--- src/rtl/tanhx_pkg.sv ---
// -----------------------------------------------------------------------------
// tanhx_pkg
// Shared definitions for the tanh(x) stream controller slice:
//   - state_e        : controller FSM states
//   - FP32 constants : zero (burst padding), +1.0 and -1.0
//   - DEFAULT_DWIDTH : operand/result width (IEEE-754 single)
// -----------------------------------------------------------------------------
package tanhx_pkg;

   typedef enum logic [1:0] {
      ST_IDLE   = 2'd0,
      ST_STREAM = 2'd1,
      ST_FINISH = 2'd2
   } state_e;

   localparam int unsigned DEFAULT_DWIDTH = 32;

   localparam logic [31:0] FP32_ZERO    = 32'h0000_0000;
   localparam logic [31:0] FP32_POS_ONE = 32'h3F80_0000;
   localparam logic [31:0] FP32_NEG_ONE = 32'hBF80_0000;

endpackage

--- src/rtl/tanhx_stream_ctrl_if.sv ---
// -----------------------------------------------------------------------------
// tanhx_stream_ctrl_if
// Host and activation-unit signals of the tanh(x) stream controller.
//   Host operand side : in_valid, in_data, in_ready
//   Burst control     : go, busy, done, err_timeout
//   Host result side  : out_valid, out_data, out_ready
//   Unit side         : act_start, act_x, act_valid, act_y
// Modports:
//   slave  : view of the controller itself
//   master : view of the environment (host + unit)
// -----------------------------------------------------------------------------
interface tanhx_stream_ctrl_if #(
   parameter int unsigned DWIDTH = tanhx_pkg::DEFAULT_DWIDTH
);
   logic              in_valid;
   logic [DWIDTH-1:0] in_data;
   logic              in_ready;
   logic              go;
   logic              busy;
   logic              done;
   logic              err_timeout;
   logic              out_valid;
   logic [DWIDTH-1:0] out_data;
   logic              out_ready;
   logic              act_start;
   logic [DWIDTH-1:0] act_x;
   logic              act_valid;
   logic [DWIDTH-1:0] act_y;

   modport slave (
      input  in_valid, in_data, go, out_ready, act_valid, act_y,
      output in_ready, busy, done, err_timeout, out_valid, out_data,
             act_start, act_x
   );

   modport master (
      output in_valid, in_data, go, out_ready, act_valid, act_y,
      input  in_ready, busy, done, err_timeout, out_valid, out_data,
             act_start, act_x
   );
endinterface

--- src/rtl/sync_fifo.sv ---
// -----------------------------------------------------------------------------
// sync_fifo
// Single-clock show-ahead FIFO: rdata is the current head whenever !empty.
// Ports:
//   clk, rst       : clock, synchronous active-high reset
//   push, wdata    : write (ignored when full)
//   pop            : remove head (ignored when empty)
//   flush          : synchronous clear, same effect as rst
//   rdata          : head entry
//   full, empty    : status
//   count          : number of stored entries (0..DEPTH)
// -----------------------------------------------------------------------------
module sync_fifo
   import tanhx_pkg::*;
#(
   parameter int unsigned DWIDTH = DEFAULT_DWIDTH,
   parameter int unsigned DEPTH  = 16
) (
   input  logic                     clk,
   input  logic                     rst,
   input  logic                     push,
   input  logic                     pop,
   input  logic                     flush,
   input  logic [DWIDTH-1:0]        wdata,
   output logic [DWIDTH-1:0]        rdata,
   output logic                     full,
   output logic                     empty,
   output logic [$clog2(DEPTH):0]   count
);
   localparam int unsigned AW = $clog2(DEPTH);

   logic [DWIDTH-1:0] mem_q [DEPTH];
   logic [AW-1:0]     wptr_q, rptr_q;
   logic [AW:0]       count_q;
   logic              do_push, do_pop;

   assign full    = (count_q == (AW+1)'(DEPTH));
   assign empty   = (count_q == '0);
   assign count   = count_q;
   assign rdata   = mem_q[rptr_q];
   assign do_push = push & ~full;
   assign do_pop  = pop & ~empty;

   always_ff @(posedge clk) begin
      if (rst || flush) begin
         wptr_q  <= '0;
         rptr_q  <= '0;
         count_q <= '0;
      end else begin
         if (do_push) wptr_q <= wptr_q + 1'b1;
         if (do_pop)  rptr_q <= rptr_q + 1'b1;
         case ({do_push, do_pop})
            2'b10:   count_q <= count_q + 1'b1;
            2'b01:   count_q <= count_q - 1'b1;
            default: count_q <= count_q;
         endcase
      end
   end

   always_ff @(posedge clk) begin
      if (do_push) mem_q[wptr_q] <= wdata;
   end

endmodule

--- src/rtl/tanhx_stream_ctrl.sv ---
// -----------------------------------------------------------------------------
// tanhx_stream_ctrl
// Driving-side controller of the tanh(x) unit. Buffers host operands, streams
// them to the unit as one burst with act_start held high, pads with FP32 zero
// once all operands are sent, and captures exactly n results in operand order.
// Ports:
//   clk  : clock (posedge)
//   rst  : synchronous active-high reset
//   bus  : tanhx_stream_ctrl_if.slave (host operand/result streams, go/busy/
//          done/err_timeout, unit act_start/act_x/act_valid/act_y)
// Build option:
//   TANHX_STREAM_TIMEOUT_EN : enables the watchdog; a STREAM run of TIMEOUT
//                             cycles without act_valid aborts the burst,
//                             flushes both FIFOs and sets err_timeout.
// -----------------------------------------------------------------------------
module tanhx_stream_ctrl
   import tanhx_pkg::*;
#(
   parameter int unsigned DWIDTH  = DEFAULT_DWIDTH,
   parameter int unsigned DEPTH   = 16,
   parameter int unsigned TIMEOUT = 15
) (
   input  logic               clk,
   input  logic               rst,
   tanhx_stream_ctrl_if.slave bus
);
   localparam int unsigned CW = $clog2(DEPTH) + 1;

   state_e            state_q, state_d;
   logic [CW-1:0]     n_q, n_d;
   logic [CW-1:0]     sent_q, sent_d;
   logic [CW-1:0]     recv_q, recv_d;
   logic              act_start_q, act_start_d;
   logic [DWIDTH-1:0] act_x_q, act_x_d;
   logic              busy_q, busy_d;
   logic              done_q, done_d;

   logic              op_push, op_pop, op_full, op_empty;
   logic [DWIDTH-1:0] op_rdata;
   logic [CW-1:0]     op_count;
   logic              res_push, res_pop, res_empty;
   logic [DWIDTH-1:0] res_rdata;
   logic              res_full_unused;
   logic [CW-1:0]     res_count_unused;
   logic              flush;

   logic              in_ready;
   logic              in_wr;
   logic [CW-1:0]     n_avail;
   logic              go_ok;

   assign in_ready = (state_q == ST_IDLE) & ~op_full;
   assign in_wr    = bus.in_valid & in_ready;
   assign n_avail  = op_count + CW'(in_wr);
   assign go_ok    = (state_q == ST_IDLE) & bus.go & (n_avail != '0) & res_empty;
   // An operand written in the same cycle as an accepted go into an empty FIFO
   // is forwarded straight to act_x instead of being stored.
   assign op_push  = in_wr & ~(go_ok & op_empty);
   assign res_pop  = bus.out_ready & ~res_empty;

`ifdef TANHX_STREAM_TIMEOUT_EN
   localparam int unsigned WW = $clog2(TIMEOUT + 1);
   logic [WW-1:0] wd_q, wd_d;
   logic          err_q, err_d;
`else
   localparam int unsigned unused_timeout = TIMEOUT;
`endif

   sync_fifo #(.DWIDTH(DWIDTH), .DEPTH(DEPTH)) u_op_fifo (
      .clk   (clk),
      .rst   (rst),
      .push  (op_push),
      .pop   (op_pop),
      .flush (flush),
      .wdata (bus.in_data),
      .rdata (op_rdata),
      .full  (op_full),
      .empty (op_empty),
      .count (op_count)
   );

   sync_fifo #(.DWIDTH(DWIDTH), .DEPTH(DEPTH)) u_res_fifo (
      .clk   (clk),
      .rst   (rst),
      .push  (res_push),
      .pop   (res_pop),
      .flush (flush),
      .wdata (bus.act_y),
      .rdata (res_rdata),
      .full  (res_full_unused),
      .empty (res_empty),
      .count (res_count_unused)
   );

   always_ff @(posedge clk) begin
      if (rst) begin
         state_q     <= ST_IDLE;
         n_q         <= '0;
         sent_q      <= '0;
         recv_q      <= '0;
         act_start_q <= 1'b0;
         act_x_q     <= '0;
         busy_q      <= 1'b0;
         done_q      <= 1'b0;
      end else begin
         state_q     <= state_d;
         n_q         <= n_d;
         sent_q      <= sent_d;
         recv_q      <= recv_d;
         act_start_q <= act_start_d;
         act_x_q     <= act_x_d;
         busy_q      <= busy_d;
         done_q      <= done_d;
      end
   end

`ifdef TANHX_STREAM_TIMEOUT_EN
   always_ff @(posedge clk) begin
      if (rst) begin
         wd_q  <= '0;
         err_q <= 1'b0;
      end else begin
         wd_q  <= wd_d;
         err_q <= err_d;
      end
   end
`endif

   always_comb begin
      state_d     = state_q;
      n_d         = n_q;
      sent_d      = sent_q;
      recv_d      = recv_q;
      act_start_d = act_start_q;
      act_x_d     = DWIDTH'(FP32_ZERO);
      busy_d      = busy_q;
      done_d      = 1'b0;
      op_pop      = 1'b0;
      res_push    = 1'b0;
      flush       = 1'b0;
`ifdef TANHX_STREAM_TIMEOUT_EN
      wd_d        = wd_q;
      err_d       = err_q;
`endif

      case (state_q)
         ST_IDLE: begin
            act_start_d = 1'b0;
            busy_d      = 1'b0;
            if (go_ok) begin
               // Operand 0 leaves at the accepting edge, so sent starts at 1.
               n_d         = n_avail;
               sent_d      = CW'(1);
               recv_d      = '0;
               act_start_d = 1'b1;
               busy_d      = 1'b1;
               act_x_d     = op_empty ? bus.in_data : op_rdata;
               op_pop      = ~op_empty;
               state_d     = ST_STREAM;
`ifdef TANHX_STREAM_TIMEOUT_EN
               wd_d        = '0;
               err_d       = 1'b0;
`endif
            end
         end

         ST_STREAM: begin
            if (sent_q < n_q) begin
               act_x_d = op_rdata;
               op_pop  = 1'b1;
               sent_d  = sent_q + 1'b1;
            end
            if (bus.act_valid && (recv_q < n_q)) begin
               res_push = 1'b1;
               recv_d   = recv_q + 1'b1;
               if (recv_d == n_q) begin
                  act_start_d = 1'b0;
                  done_d      = 1'b1;
                  act_x_d     = DWIDTH'(FP32_ZERO);
                  state_d     = ST_FINISH;
               end
            end
`ifdef TANHX_STREAM_TIMEOUT_EN
            if (bus.act_valid) begin
               wd_d = '0;
            end else if (wd_q == WW'(TIMEOUT - 1)) begin
               err_d       = 1'b1;
               flush       = 1'b1;
               op_pop      = 1'b0;
               sent_d      = sent_q;
               act_start_d = 1'b0;
               act_x_d     = DWIDTH'(FP32_ZERO);
               busy_d      = 1'b0;
               state_d     = ST_IDLE;
            end else begin
               wd_d = wd_q + 1'b1;
            end
`endif
         end

         ST_FINISH: begin
            act_start_d = 1'b0;
            busy_d      = 1'b0;
            state_d     = ST_IDLE;
         end

         default: begin
            act_start_d = 1'b0;
            busy_d      = 1'b0;
            state_d     = ST_IDLE;
         end
      endcase
   end

   assign bus.in_ready  = in_ready;
   assign bus.busy      = busy_q;
   assign bus.done      = done_q;
   assign bus.out_valid = ~res_empty;
   assign bus.out_data  = res_rdata;
   assign bus.act_start = act_start_q;
   assign bus.act_x     = act_x_q;
`ifdef TANHX_STREAM_TIMEOUT_EN
   assign bus.err_timeout = err_q;
`else
   assign bus.err_timeout = 1'b0;
`endif

endmodule

--- src/flat_wrapper.sv ---
// flat-port wrapper written by rule: the top's interface ports become plain ports
module tanhx_stream_ctrl_flat import tanhx_pkg::*;
#(
   parameter int unsigned DWIDTH  = DEFAULT_DWIDTH,
   parameter int unsigned DEPTH   = 16,
   parameter int unsigned TIMEOUT = 15
)
  (clk, rst, bus_in_valid, bus_in_data, bus_go, bus_out_ready, bus_act_valid, bus_act_y, bus_in_ready, bus_busy, bus_done, bus_err_timeout, bus_out_valid, bus_out_data, bus_act_start, bus_act_x);
  tanhx_stream_ctrl_if #(.DWIDTH(DWIDTH)) bus_i ();
  input  logic clk;
  input  logic rst;
  input wire logic [$bits(bus_i.in_valid)-1:0] bus_in_valid;
  input wire logic [$bits(bus_i.in_data)-1:0] bus_in_data;
  input wire logic [$bits(bus_i.go)-1:0] bus_go;
  input wire logic [$bits(bus_i.out_ready)-1:0] bus_out_ready;
  input wire logic [$bits(bus_i.act_valid)-1:0] bus_act_valid;
  input wire logic [$bits(bus_i.act_y)-1:0] bus_act_y;
  output wire logic [$bits(bus_i.in_ready)-1:0] bus_in_ready;
  output wire logic [$bits(bus_i.busy)-1:0] bus_busy;
  output wire logic [$bits(bus_i.done)-1:0] bus_done;
  output wire logic [$bits(bus_i.err_timeout)-1:0] bus_err_timeout;
  output wire logic [$bits(bus_i.out_valid)-1:0] bus_out_valid;
  output wire logic [$bits(bus_i.out_data)-1:0] bus_out_data;
  output wire logic [$bits(bus_i.act_start)-1:0] bus_act_start;
  output wire logic [$bits(bus_i.act_x)-1:0] bus_act_x;
  assign bus_i.in_valid = bus_in_valid;
  assign bus_i.in_data = bus_in_data;
  assign bus_i.go = bus_go;
  assign bus_i.out_ready = bus_out_ready;
  assign bus_i.act_valid = bus_act_valid;
  assign bus_i.act_y = bus_act_y;
  assign bus_in_ready = bus_i.in_ready;
  assign bus_busy = bus_i.busy;
  assign bus_done = bus_i.done;
  assign bus_err_timeout = bus_i.err_timeout;
  assign bus_out_valid = bus_i.out_valid;
  assign bus_out_data = bus_i.out_data;
  assign bus_act_start = bus_i.act_start;
  assign bus_act_x = bus_i.act_x;
  tanhx_stream_ctrl #(.DWIDTH(DWIDTH), .DEPTH(DEPTH), .TIMEOUT(TIMEOUT)) u_core (.clk(clk), .rst(rst), .bus(bus_i));
endmodule
--- config.mk ---
export PLATFORM = ihp-sg13g2
export DESIGN_NAME = tanhx_stream_ctrl_flat
export DESIGN_NICKNAME = d
export VERILOG_FILES = /design/src/rtl/tanhx_pkg.sv /design/src/rtl/tanhx_stream_ctrl_if.sv /design/src/rtl/sync_fifo.sv /design/src/rtl/tanhx_stream_ctrl.sv /design/src/flat_wrapper.sv
export SDC_FILE = /design/constraint.sdc
export NUM_CORES = 1
export LEC_CHECK = 0
export BUFFER_PORTS_ARGS = -buffer_cell sg13g2_buf_2
export CORE_UTILIZATION = 24
export CTS_BUF_LIST = sg13g2_buf_16
export CTS_CLUSTER_SIZE = 4
export DETAILED_ROUTE_END_ITERATION = 6
export PLACE_DENSITY_LB_ADDON = 0.08
export SYNTH_ARGS = -nofsm -noshare
export SYNTH_HDL_FRONTEND = slang
export SYNTH_SLANG_ARGS = --single-unit
--- constraint.sdc ---
create_clock -name clk -period 1.6 [get_ports clk]
set_input_delay 0.08 -clock clk [delete_from_list [all_inputs] [get_ports clk]]
set_output_delay 0.08 -clock clk [all_outputs]
set_load 0.02 [all_outputs]
==> results of run 1 <==
[layer usage]
metal   global-route usage (%)  up-vias  wire length [um]
Metal1                       -    16400                 -
Metal2                    14.5    13800            113000
Metal3                    10.5       66             96700
Metal4                       0        4               366
Metal5                       0        -                42
[critical path, stage by stage, from the launching register on]
cell      delay, ns
dfrbpq_1       0.18
nor2b_2        0.11
o21ai_1        0.06
a221oi_1       0.22
buf_2          0.14
and2_2         0.16
buf_1          0.09
nand4_1        0.14
buf_1          0.12
buf_8          0.10
buf_8          0.08
buf_16         0.07
mux2_1         0.13
[state kept, by name, indices dropped and copies added, names as in the netlist, named ones only]
register,count
u_core.sent_q,5
u_core.u_op_fifo.rptr_q,4
u_core.u_op_fifo.wptr_q,4
u_core.u_res_fifo.mem_q,512
u_core.bus.busy,1
u_core.u_op_fifo.mem_q,512
u_core.bus.act_start,1
u_core.u_res_fifo.wptr_q,4
u_core.recv_q,5
u_core.u_op_fifo.count,5
u_core.bus.done,1
u_core.bus.act_x,32
u_core.u_res_fifo.rptr_q,4
u_core.n_q,5
u_core.state_q,2
u_core.u_res_fifo.count,5
[cells by family after synthesis]
kind of cell | after synthesis
muxes | 1326
DFF | 1110
buffers and inverters | 435
and+or+nand+nor | 303
AOI/OAI and AO/OA | 154
xor gates and xnor gates | 20
other | 2
[power by group]
| group | total [uW] | switching, uW | internal, uW |
|---|---|---|---|
| Combinational | 14100 | 6060 | 7990 |
| Clock | 49200 | 12900 | 36300 |
| Sequential | 42500 | 925 | 41600 |
[final timing paths]
kind,start,endpoint
worst min-delay path,bus_in_data[27],u_core.bus.act_x[27]
worst min register to register,u_core.bus.busy,u_core.bus.busy
worst max-delay path,u_core.n_q[0],u_core.u_res_fifo.mem_q[11][0]
worst max register to register,u_core.n_q[0],u_core.u_res_fifo.mem_q[11][0]
[synthesized netlist by cell type (10+ instances only)]
cell and count:
nor2_1 60, buf_1 236, buf_4 69, dfrbpq_1 1110, mux4_1 288, nand2_1 61, nand3_1 25, o21ai_1 54
nand2b_1 10, buf_8 64, buf_16 12, a22oi_1 69, mux2_1 1038, inv_1 10, nand4_1 17, nor2b_1 29
xor2_1 12, nor3_1 17, and2_1 52, a21oi_1 18, buf_2 44
[stage by stage]
stage	instances	hold WS [ns]	util, %	worst slack (ns)	TNS, ns
after floorplan	4459	0.272	-	0.0122	0
after global placement	4781	0.261	27.4	-0.231	-110.43
after detailed placement	4781	0.267	27.4	-0.246	-109.87
after CTS	5342	0.0108	33.4	-0.320	-43.43
after global routing	5362	0.0371	33.6	-0.362	-148.41
final	5362	0.188	33.6	-0.118	-14.08
[final cells by class]
class                      count  area, um^2  area share [%]
sequential                  1110       54400            41.6
timing repair buffer         926       15700            12.0
tie                         1111        8060            6.16
inverter                      10        54.4          0.0416
clock buffer                 401       18200            13.9
multi-input combinational   1803       34400            26.3
clock inverter                 1        7.26         0.00554
[repair_timing]
item / CTS / global route
setup buffers: 104 / 31
endpoints found under the hold margin: 956 / 0
endpoints found under the setup margin: 1041 / 1090
gates resized for setup: 293 / 55
pin swaps: 20 / 17
hold buffers: 68 / 0
==> run_results.csv, run 1 <==
group,metric,value,unit
synth,yosysSeqAreaShare,57.9,%
finish,drive_above_1_share,18.2,%
route,drc,0,
route,route.vias.total,30300,
sta,hold_viol,0,
route,dr.pass1.iters,4,
placed_design,placed_area,0.107,mm^2
critical_path,crit_path_end_kind,"flip-flop",
synth,synth_xor_area_share,0.309,%
clocking,cts_tree,"done",
sta,period_share,107,%
route,viasPerCell,5.66,
global_route,grtUsageTotal,6.19,%
sta,setup_violations,370,
clocking,clock_sinks,1110,
sta,timing.fmax,0.582,GHz
clocking,clk_pin_slew,0.02,ns
clocking,cts_buffers,359,
route,wirelength,210000,um
sta,worst_pin_slew,0.396,ns
finish,final_nets,5391,
floorplan,ios,140,
run_status,status,"finished, violations left",
route,wire_per_inst,39.2,um
pwr,finalPower,106000,uW
min_path,hold_path_class,"input pin to flip-flop",
finish,finalInstanceArea,0.131,mm^2
placed_design,dp_hpwl,149000,um
synth,netlist_instances,3350,
floorplan,num_rows,165,
sta,period_needed,1.72,ns
critical_path,worst-r2r-cell-count,12,
global_route,grt_max_degree,17,
floorplan,die_width,661,um
finish,fillers,23900,
route,initialDrtViolationCount,903,
synth,synth.ff_latch_count,1110,
synth,netlist_top_cells_area,"dfrbpq_1, mux2_1, mux4_1",
finish,mostFrequentLayoutCell,"tiehi",
synth,synthDistinctLibCells,37,
clocking,cts_root_buf,"buf_16",
run,max_cap_violations,0,
synth,synth.avg_cell_area,28.1,um^2
sta,drv_slew,0,
synth,synth-compound-area-share,1.68,%
synth,synthSimpleGateAreaFrac,2.86,%
sta,timing.final.ws_setup,-0.118,ns
floorplan,die_area,0.437,mm^2
global_route,antenna_found_initial,4,
clocking,htree_num_levels,6,
critical_path,timing.critical_path.required,1.93,ns
clocking,clk_path_buf_depth,4,
placed_design,place_congestion,0.453,
critical_path,arrival,2.05,ns
floorplan,dieHeight,661,um
sta,fin_skew,0.0142,ns
synth,synth_comb_area_leader,"multiplexers",
sta,slew_headroom,84.2,%
synth,ys.flop_type,"dfrbpq_1",
pwr,powerDensity,808,mW/mm^2
finish,diodes,0,
placed_design,numPortBuffers,138,
global_route,gr-total-overflow,0,
synth,synth_warnings,1,
finish,syn2layout_area_growth,39.3,%
floorplan,tapCellCount,0,
run_status,failed_checks,"max-fanout violations, negative setup slack",
critical_path,critPathLaunchType,"flip-flop",
synth,synthMuxAreaShare,31.7,%
global_route,grt_pass1_vias,34500,
synth,synth_top_area_cell,"dfrbpq_1",
critical_path,cp_max_fo,7,
pwr,ir_drop,14.7,mV
critical_path,r2r_slack,-0.12,ns
global_route,grt_pass1_wl,300000,um
synth,syn_area,0.0940,mm^2
route,ant_nets,0,
clocking,insertion_delay,0.45,ns
synth,synth_top_area_share,57.9,%
sta,rsz0062_at_grt,"true",
sta,drv_fanout,1,
floorplan,start_util,24.1,%
pwr,p_leak,17.4,uW
min_path,holdPathStages,4,
critical_path,critical_path_class,"flip-flop to flip-flop",
finish,final_cell_mix,"tiehi, dfrbpq_1, mux2_1",
floorplan,core,0.390,mm^2
No activity file was read; power rests on OpenSTA's default activity.
==> run 2: changes to the inputs <==
CELL_PAD_IN_SITES_DETAIL_PLACEMENT = 0   (was default)
CELL_PAD_IN_SITES_GLOBAL_PLACEMENT = 1   (was default)
CORE_UTILIZATION = 49   (was 24)
==> run 2 against run 1 <==
The run still ends with max-fanout violations, negative setup slack unresolved; sequential cell count is the same; sequential share of layout area hardly changed; final cell count increased by 0.13%; clock power down 1%; final area grew 0.11%; combinational power barely moved; largest power group unchanged; register-to-register slack improved by 0.05 ns; via count grew 1.7%; clock skew shrank 0.0023 ns; sequential power about the same.
==> run_results.csv, run 2 (synthesis gave the netlist of run 1 again) <==
group,metric,value,unit
run_status,status,"finished, violations left",
run_status,failed_checks,"max-fanout violations, negative setup slack",
sta,rsz0062_at_grt,"true",
clocking,clock_sinks,1110,
global_route,gr-total-overflow,0,
critical_path,reg2reg_from,"u_core.u_res_fifo.count[2]",
floorplan,die_width,473,um
route,ant_nets,0,
floorplan,tapCellCount,0,
critical_path,r2r_slack,-0.07,ns
route,drc,0,
route,initialDrtViolationCount,1238,
critical_path,crit_path_end_kind,"output port",
finish,syn2layout_area_growth,39.4,%
pwr,pwr-share-seq,40.4,%
pwr,switching_share,18.2,%
placed_design,numPortBuffers,138,
min_path,worstHoldStart,"bus_in_data[8]",
critical_path,slowest_delay,0.27,ns
run,max_cap_violations,0,
placed_design,place_congestion,0.461,
pwr,powerDensity,803,mW/mm^2
route,wire_per_inst,33.0,um
route,route.vias.total,30800,
sta,period_share,105,%
sta,fin_skew,0.0120,ns
global_route,antenna_found_initial,2,
sta,worst_pin_slew,0.341,ns
critical_path,critical_path_class,"flip-flop to output port",
finish,mostFrequentLayoutCell,"tiehi",
route,viasPerCell,5.75,
floorplan,dieHeight,473,um
route,wl_metal2,98800,um
min_path,holdPathStages,4,
pwr,ir_drop,14.0,mV
route,wl_metal3,77000,um
finish,final_cell_mix,"tiehi, dfrbpq_1, mux2_1",
finish,drive_above_1_share,18.5,%
floorplan,die_area,0.224,mm^2
min_path,min_delay_worst_endpoint,"u_core.bus.act_x[8]",
pwr,p_leak,5.07,uW
sta,hold_viol,0,
clocking,htree_num_levels,6,
global_route,grt_pass1_vias,34200,
route,metal4_length,1520,um
global_route,grt_max_degree,17,
sta,slew_headroom,86.4,%
min_path,hold_path_class,"input pin to flip-flop",
critical_path,cp_slowest_cell,"mux4_1",
placed_design,placedCellCount,4777,
clocking,clk_pin_slew,0.02,ns
placed_design,dp_hpwl,126000,um
critical_path,cp_max_fo,8,
clocking,cts_root_buf,"buf_16",
critical_path,critical_path.cell_chain,"buf_16 > buf_1 > buf_8 > buf_16 > mux4_1 > mux4_1 > buf_8",
pwr,p_int,86100,uW
critical_path,arrival,1.60,ns
clocking,insertion_delay,0.43,ns
floorplan,start_util,49.4,%
clocking,cts_tree,"done",
pwr,switchingPower,19100,uW
sta,drv_fanout,1,
global_route,grt_pass1_wl,263000,um
sta,timing.hold.ws,0.212,ns
global_route,grtUsageTotal,10.1,%
clocking,cts_buffers,359,
sta,timing.final.ws_setup,-0.0769,ns
finish,final_nets,5398,
floorplan,num_rows,115,
pwr,power_frac_clock,46.2,%
pwr,combPwrFrac,13.4,%
critical_path,critPathLaunchType,"flip-flop",
route,dr.pass1.iters,5,
sta,drv_slew,0,
sta,period_needed,1.68,ns
critical_path,timing.critical_path.required,1.52,ns
critical_path,worst-r2r-cell-count,11,
sta,setup_violations,104,
critical_path,r2r-end,"u_core.u_op_fifo.mem_q[2][30]",
finish,diodes,0,
finish,fin_util,68.9,%
clocking,clk_path_buf_depth,4,
sta,timing.fmax,0.596,GHz
floorplan,ios,140,
floorplan,core,0.190,mm^2
route,wirelength,177000,um
finish,fin_cells,5369,
finish,fillers,7573,
-- run 2: cell count changes in the layout (fill, tap and decap cells not counted), moves of 4 or more --
cell      change
buf_1        +11
buf_16        -6
buf_2        -17
buf_4         +4
buf_8        +15
dfrbpq_1      -8
dfrbpq_2      +8
nor2b_1       -5
nor2b_2       +5
-- run 2: per-layer routing --
layer / share of wire [%] / global-route usage [%]
Metal2: 56 / 24.6
Metal5: 0.0079 / 0
Metal4: 0.86 / 0.0463
Metal3: 43 / 16.2
-- run 2: cell type report --
type | instances | area (um^2) | share of cell area [%]
flip-flops and latches | 1110 | 54400 | 41.5
multi-input cells | 1803 | 34500 | 26.3
clock inverters | 1 | 7.26 | 0.00554
tie cells | 1111 | 8060 | 6.15
repair buffers | 933 | 15800 | 12.1
clock buffers | 401 | 18200 | 13.9
inverters | 10 | 59.9 | 0.0457
-- run 2: worst max path at each step --
stage                 startpoint                         endpoint  depth (start not counted)
4_1_cts                flip-flop                  bus_out_data[4]                          6
3_5_place_dp    u_core.recv_q[0]             u_core.bus.act_x[29]                         10
6_report               flip-flop                 bus_out_data[23]                          7
5_1_grt                flip-flop                  bus_out_data[5]                          6
3_3_place_gp    u_core.recv_q[0]             u_core.bus.act_x[29]                         10
2_1_floorplan  u_core.state_q[0]  u_core.u_res_fifo.mem_q[13][10]                         14
-- run 2: power by group through the flow --
| stage | logic [uW] | registers, uW | clock network (uW) |
|---|---|---|---|
| after global placement | 12000 | 42800 | 0 |
| after floorplan | 8530 | 42500 | 0 |
| after detailed placement | 12000 | 42800 | 0 |
| after CTS | 12900 | 42600 | 48800 |
| after global routing | 15100 | 42800 | 50100 |
| final | 14100 | 42600 | 48600 |
-- run 2: timing repair --
action | in CTS | in global routing
setup buffers | 48 | 80
setup endpoints to repair | 555 | 851
cloned | 0 | 0
pin swaps | 15 | 52
gates resized for setup | 165 | 297
hold endpoints to repair | 603 | 0
hold buffers | 68 | 0
-- run 2: worst max-delay path: cells and delay by family (launching register included) --
kind,cells,cell delay (ns)
flops,1,0.20
buf+inv,5,0.45
mux,2,0.53
-- run 2: metrics by stage --
step	TNS (ns)	area (um^2)	total power (uW)	worst slack [ns]
floorplan	0	102000	51000	0.0122
global placement	-28.50	106000	54800	-0.184
detailed placement	-28.70	106000	54800	-0.217
CTS	-3.25	127000	104000	-0.149
global route	-52.86	131000	108000	-0.213
finish	-2.61	131000	105000	-0.0769
==> run 3: changes to the inputs <==
PLACE_DENSITY_LB_ADDON = 0.1   (was 0.08)
==> run 3 against run 2 <==
The flow still finishes with violations (max-fanout violations, negative setup slack); via count down 0.57%; setup slack better by 0.027 ns; sequential share of layout area up 0.28 points; final cell count down 0.32%; global-route usage up 0.053 points; die area unchanged; final area down 0.69%; critical path depth down 1; clock skew up 0.0016 ns; combinational power down 5%; count of clock-buffer cells in the layout unchanged; sequential cell count unchanged; critical path type unchanged; largest cell class unchanged; largest power group unchanged.
==> run_results.csv, run 3 (synthesis gave the netlist of run 1 again) <==
group,metric,value,unit
run_status,status,"finished, violations left",
run_status,failed_checks,"max-fanout violations, negative setup slack",
global_route,antenna_found_initial,1,
sta,timing.final.ws_setup,-0.0497,ns
sta,timing.hold.ws,0.127,ns
critical_path,crit_buf_inv,4,
pwr,p_leak,5.09,uW
route,dr.pass1.iters,4,
clocking,clock_sinks,1110,
floorplan,core,0.190,mm^2
critical_path,crit_path_end_kind,"output port",
sta,slew_headroom,85.7,%
sta,drv_fanout,2,
pwr,ir_drop,21.5,mV
min_path,holdPathStages,5,
clocking,cts_tree,"done",
clocking,cts_root_buf,"buf_16",
placed_design,dp_hpwl,125000,um
route,ant_nets,0,
pwr,finalPower,104000,uW
critical_path,critPathLaunchType,"flip-flop",
critical_path,crit_top_cell,"buf_8",
critical_path,crit_family,"multiplexers",
sta,worst_pin_slew,0.358,ns
finish,fillers,7657,
global_route,grt_pass1_vias,34000,
floorplan,start_util,49.4,%
finish,fin_cells,5352,
min_path,hold_path_class,"input pin to flip-flop",
critical_path,arrival,1.57,ns
critical_path,path_depth,6,
floorplan,num_rows,115,
finish,drive_above_1_share,18.2,%
critical_path,timing.critical_path.required,1.52,ns
global_route,gr-total-overflow,0,
finish,final_cell_mix,"tiehi, dfrbpq_1, mux2_1",
sta,setup_violations,39,
critical_path,slowest_delay,0.27,ns
clocking,htree_num_levels,6,
pwr,combPwrFrac,12.8,%
finish,mostFrequentLayoutCell,"tiehi",
pwr,switching_share,18.1,%
critical_path,cp_max_fo,8,
global_route,grt_max_degree,17,
pwr,pwr-share-seq,40.7,%
pwr,powerDensity,803,mW/mm^2
placed_design,place_congestion,0.462,
floorplan,ios,140,
finish,syn2layout_area_growth,38.5,%
pwr,p_int,85500,uW
clocking,insertion_delay,0.43,ns
clocking,clk_pin_slew,0.02,ns
pwr,switchingPower,18900,uW
sta,rsz0062_at_grt,"true",
placed_design,numPortBuffers,138,
sta,timing.fmax,0.606,GHz
critical_path,critical_path.cell_chain,"buf_8 > buf_8 > buf_8 > mux4_1 > mux4_1 > buf_8",
route,drc,0,
critical_path,cp_slowest_cell,"mux4_1",
global_route,grt_pass1_wl,263000,um
floorplan,die_width,473,um
placed_design,placedCellCount,4748,
route,initialDrtViolationCount,1162,
clocking,cts_buffers,359,
critical_path,worst-r2r-cell-count,11,
run,max_cap_violations,0,
pwr,power_frac_clock,46.5,%
sta,hold_viol,0,
sta,drv_slew,0,
floorplan,die_area,0.224,mm^2
floorplan,dieHeight,473,um
finish,final_nets,5380,
route,route.vias.total,30700,
route,wire_per_inst,33.1,um
sta,period_share,103,%
global_route,grtUsageTotal,10.1,%
sta,period_needed,1.65,ns
clocking,clk_path_buf_depth,4,
sta,fin_skew,0.0136,ns
route,viasPerCell,5.73,
critical_path,critical_path_class,"flip-flop to output port",
route,wirelength,177000,um
floorplan,tapCellCount,0,
-- run 3: path summary, 6_finish.rpt --
path                         startpoint  slack, ns                       endpoint
min reg2reg             u_core.bus.busy       0.31                u_core.bus.busy
min                        bus_in_valid       0.13     u_core.u_op_fifo.wptr_q[0]
max                           flip-flop      -0.05               bus_out_data[25]
max reg2reg  u_core.u_res_fifo.count[1]      -0.02  u_core.u_op_fifo.mem_q[6][29]
-- run 3: worst min-delay path: stages --
cell and delay (ns):
buf_2 0.09, and2_1 0.10, nand3_1 0.10, buf_1 0.09
a21oi_1 0.05
-- run 3: final cells by class --
| class | count | area (um^2) | area share, % |
|---|---|---|---|
| Clock inverter | 1 | 7.26 | 0.00558 |
| Sequential cell | 1110 | 54400 | 41.8 |
| Antenna cell | 1 | 5.44 | 0.00418 |
| Timing Repair Buffer | 915 | 14900 | 11.5 |
| Inverter | 10 | 56.2 | 0.0432 |
| Clock buffer | 401 | 18200 | 14.0 |
| Multi-Input combinational cell | 1803 | 34500 | 26.5 |
| Tie cell | 1111 | 8060 | 6.20 |
-- run 3: metrics by stage --
step | util, % | setup TNS [ns] | instance area, um^2 | setup WS [ns]
final | 68.5 | -0.568 | 130000 | -0.0497
after floorplan | - | 0 | 102000 | 0.0122
after CTS | 66.6 | -4.37 | 127000 | -0.158
after global routing | 68.5 | -36.77 | 130000 | -0.218
after global placement | 55.4 | -5.48 | 105000 | -0.140
after detailed placement | 55.4 | -9.64 | 105000 | -0.159
-- run 3: power groups by stage --
stage	clock network [uW]	logic (uW)	registers, uW
2_1_floorplan	0	8530	42500
3_3_place_gp	0	11700	42700
3_5_place_dp	0	11800	42800
4_1_cts	48800	12900	42500
5_1_grt	50100	14400	42700
6_report	48500	13400	42500
-- run 3: repair_timing --
item,4_1_cts,5_1_grt
pin swaps,9,46
hold buffers,67,0
setup endpoints to repair,407,978
hold endpoints to repair,711,0
resized for setup,164,264
cloned,0,0
setup buffers,40,104
-- run 3: metal layers --
metal	track usage, %	wire (um)	part of all wire (%)
Metal5	0	14	0.0079
Metal3	16.9	79300	45
Metal4	0.0575	982	0.55
Metal2	24.0	97000	55
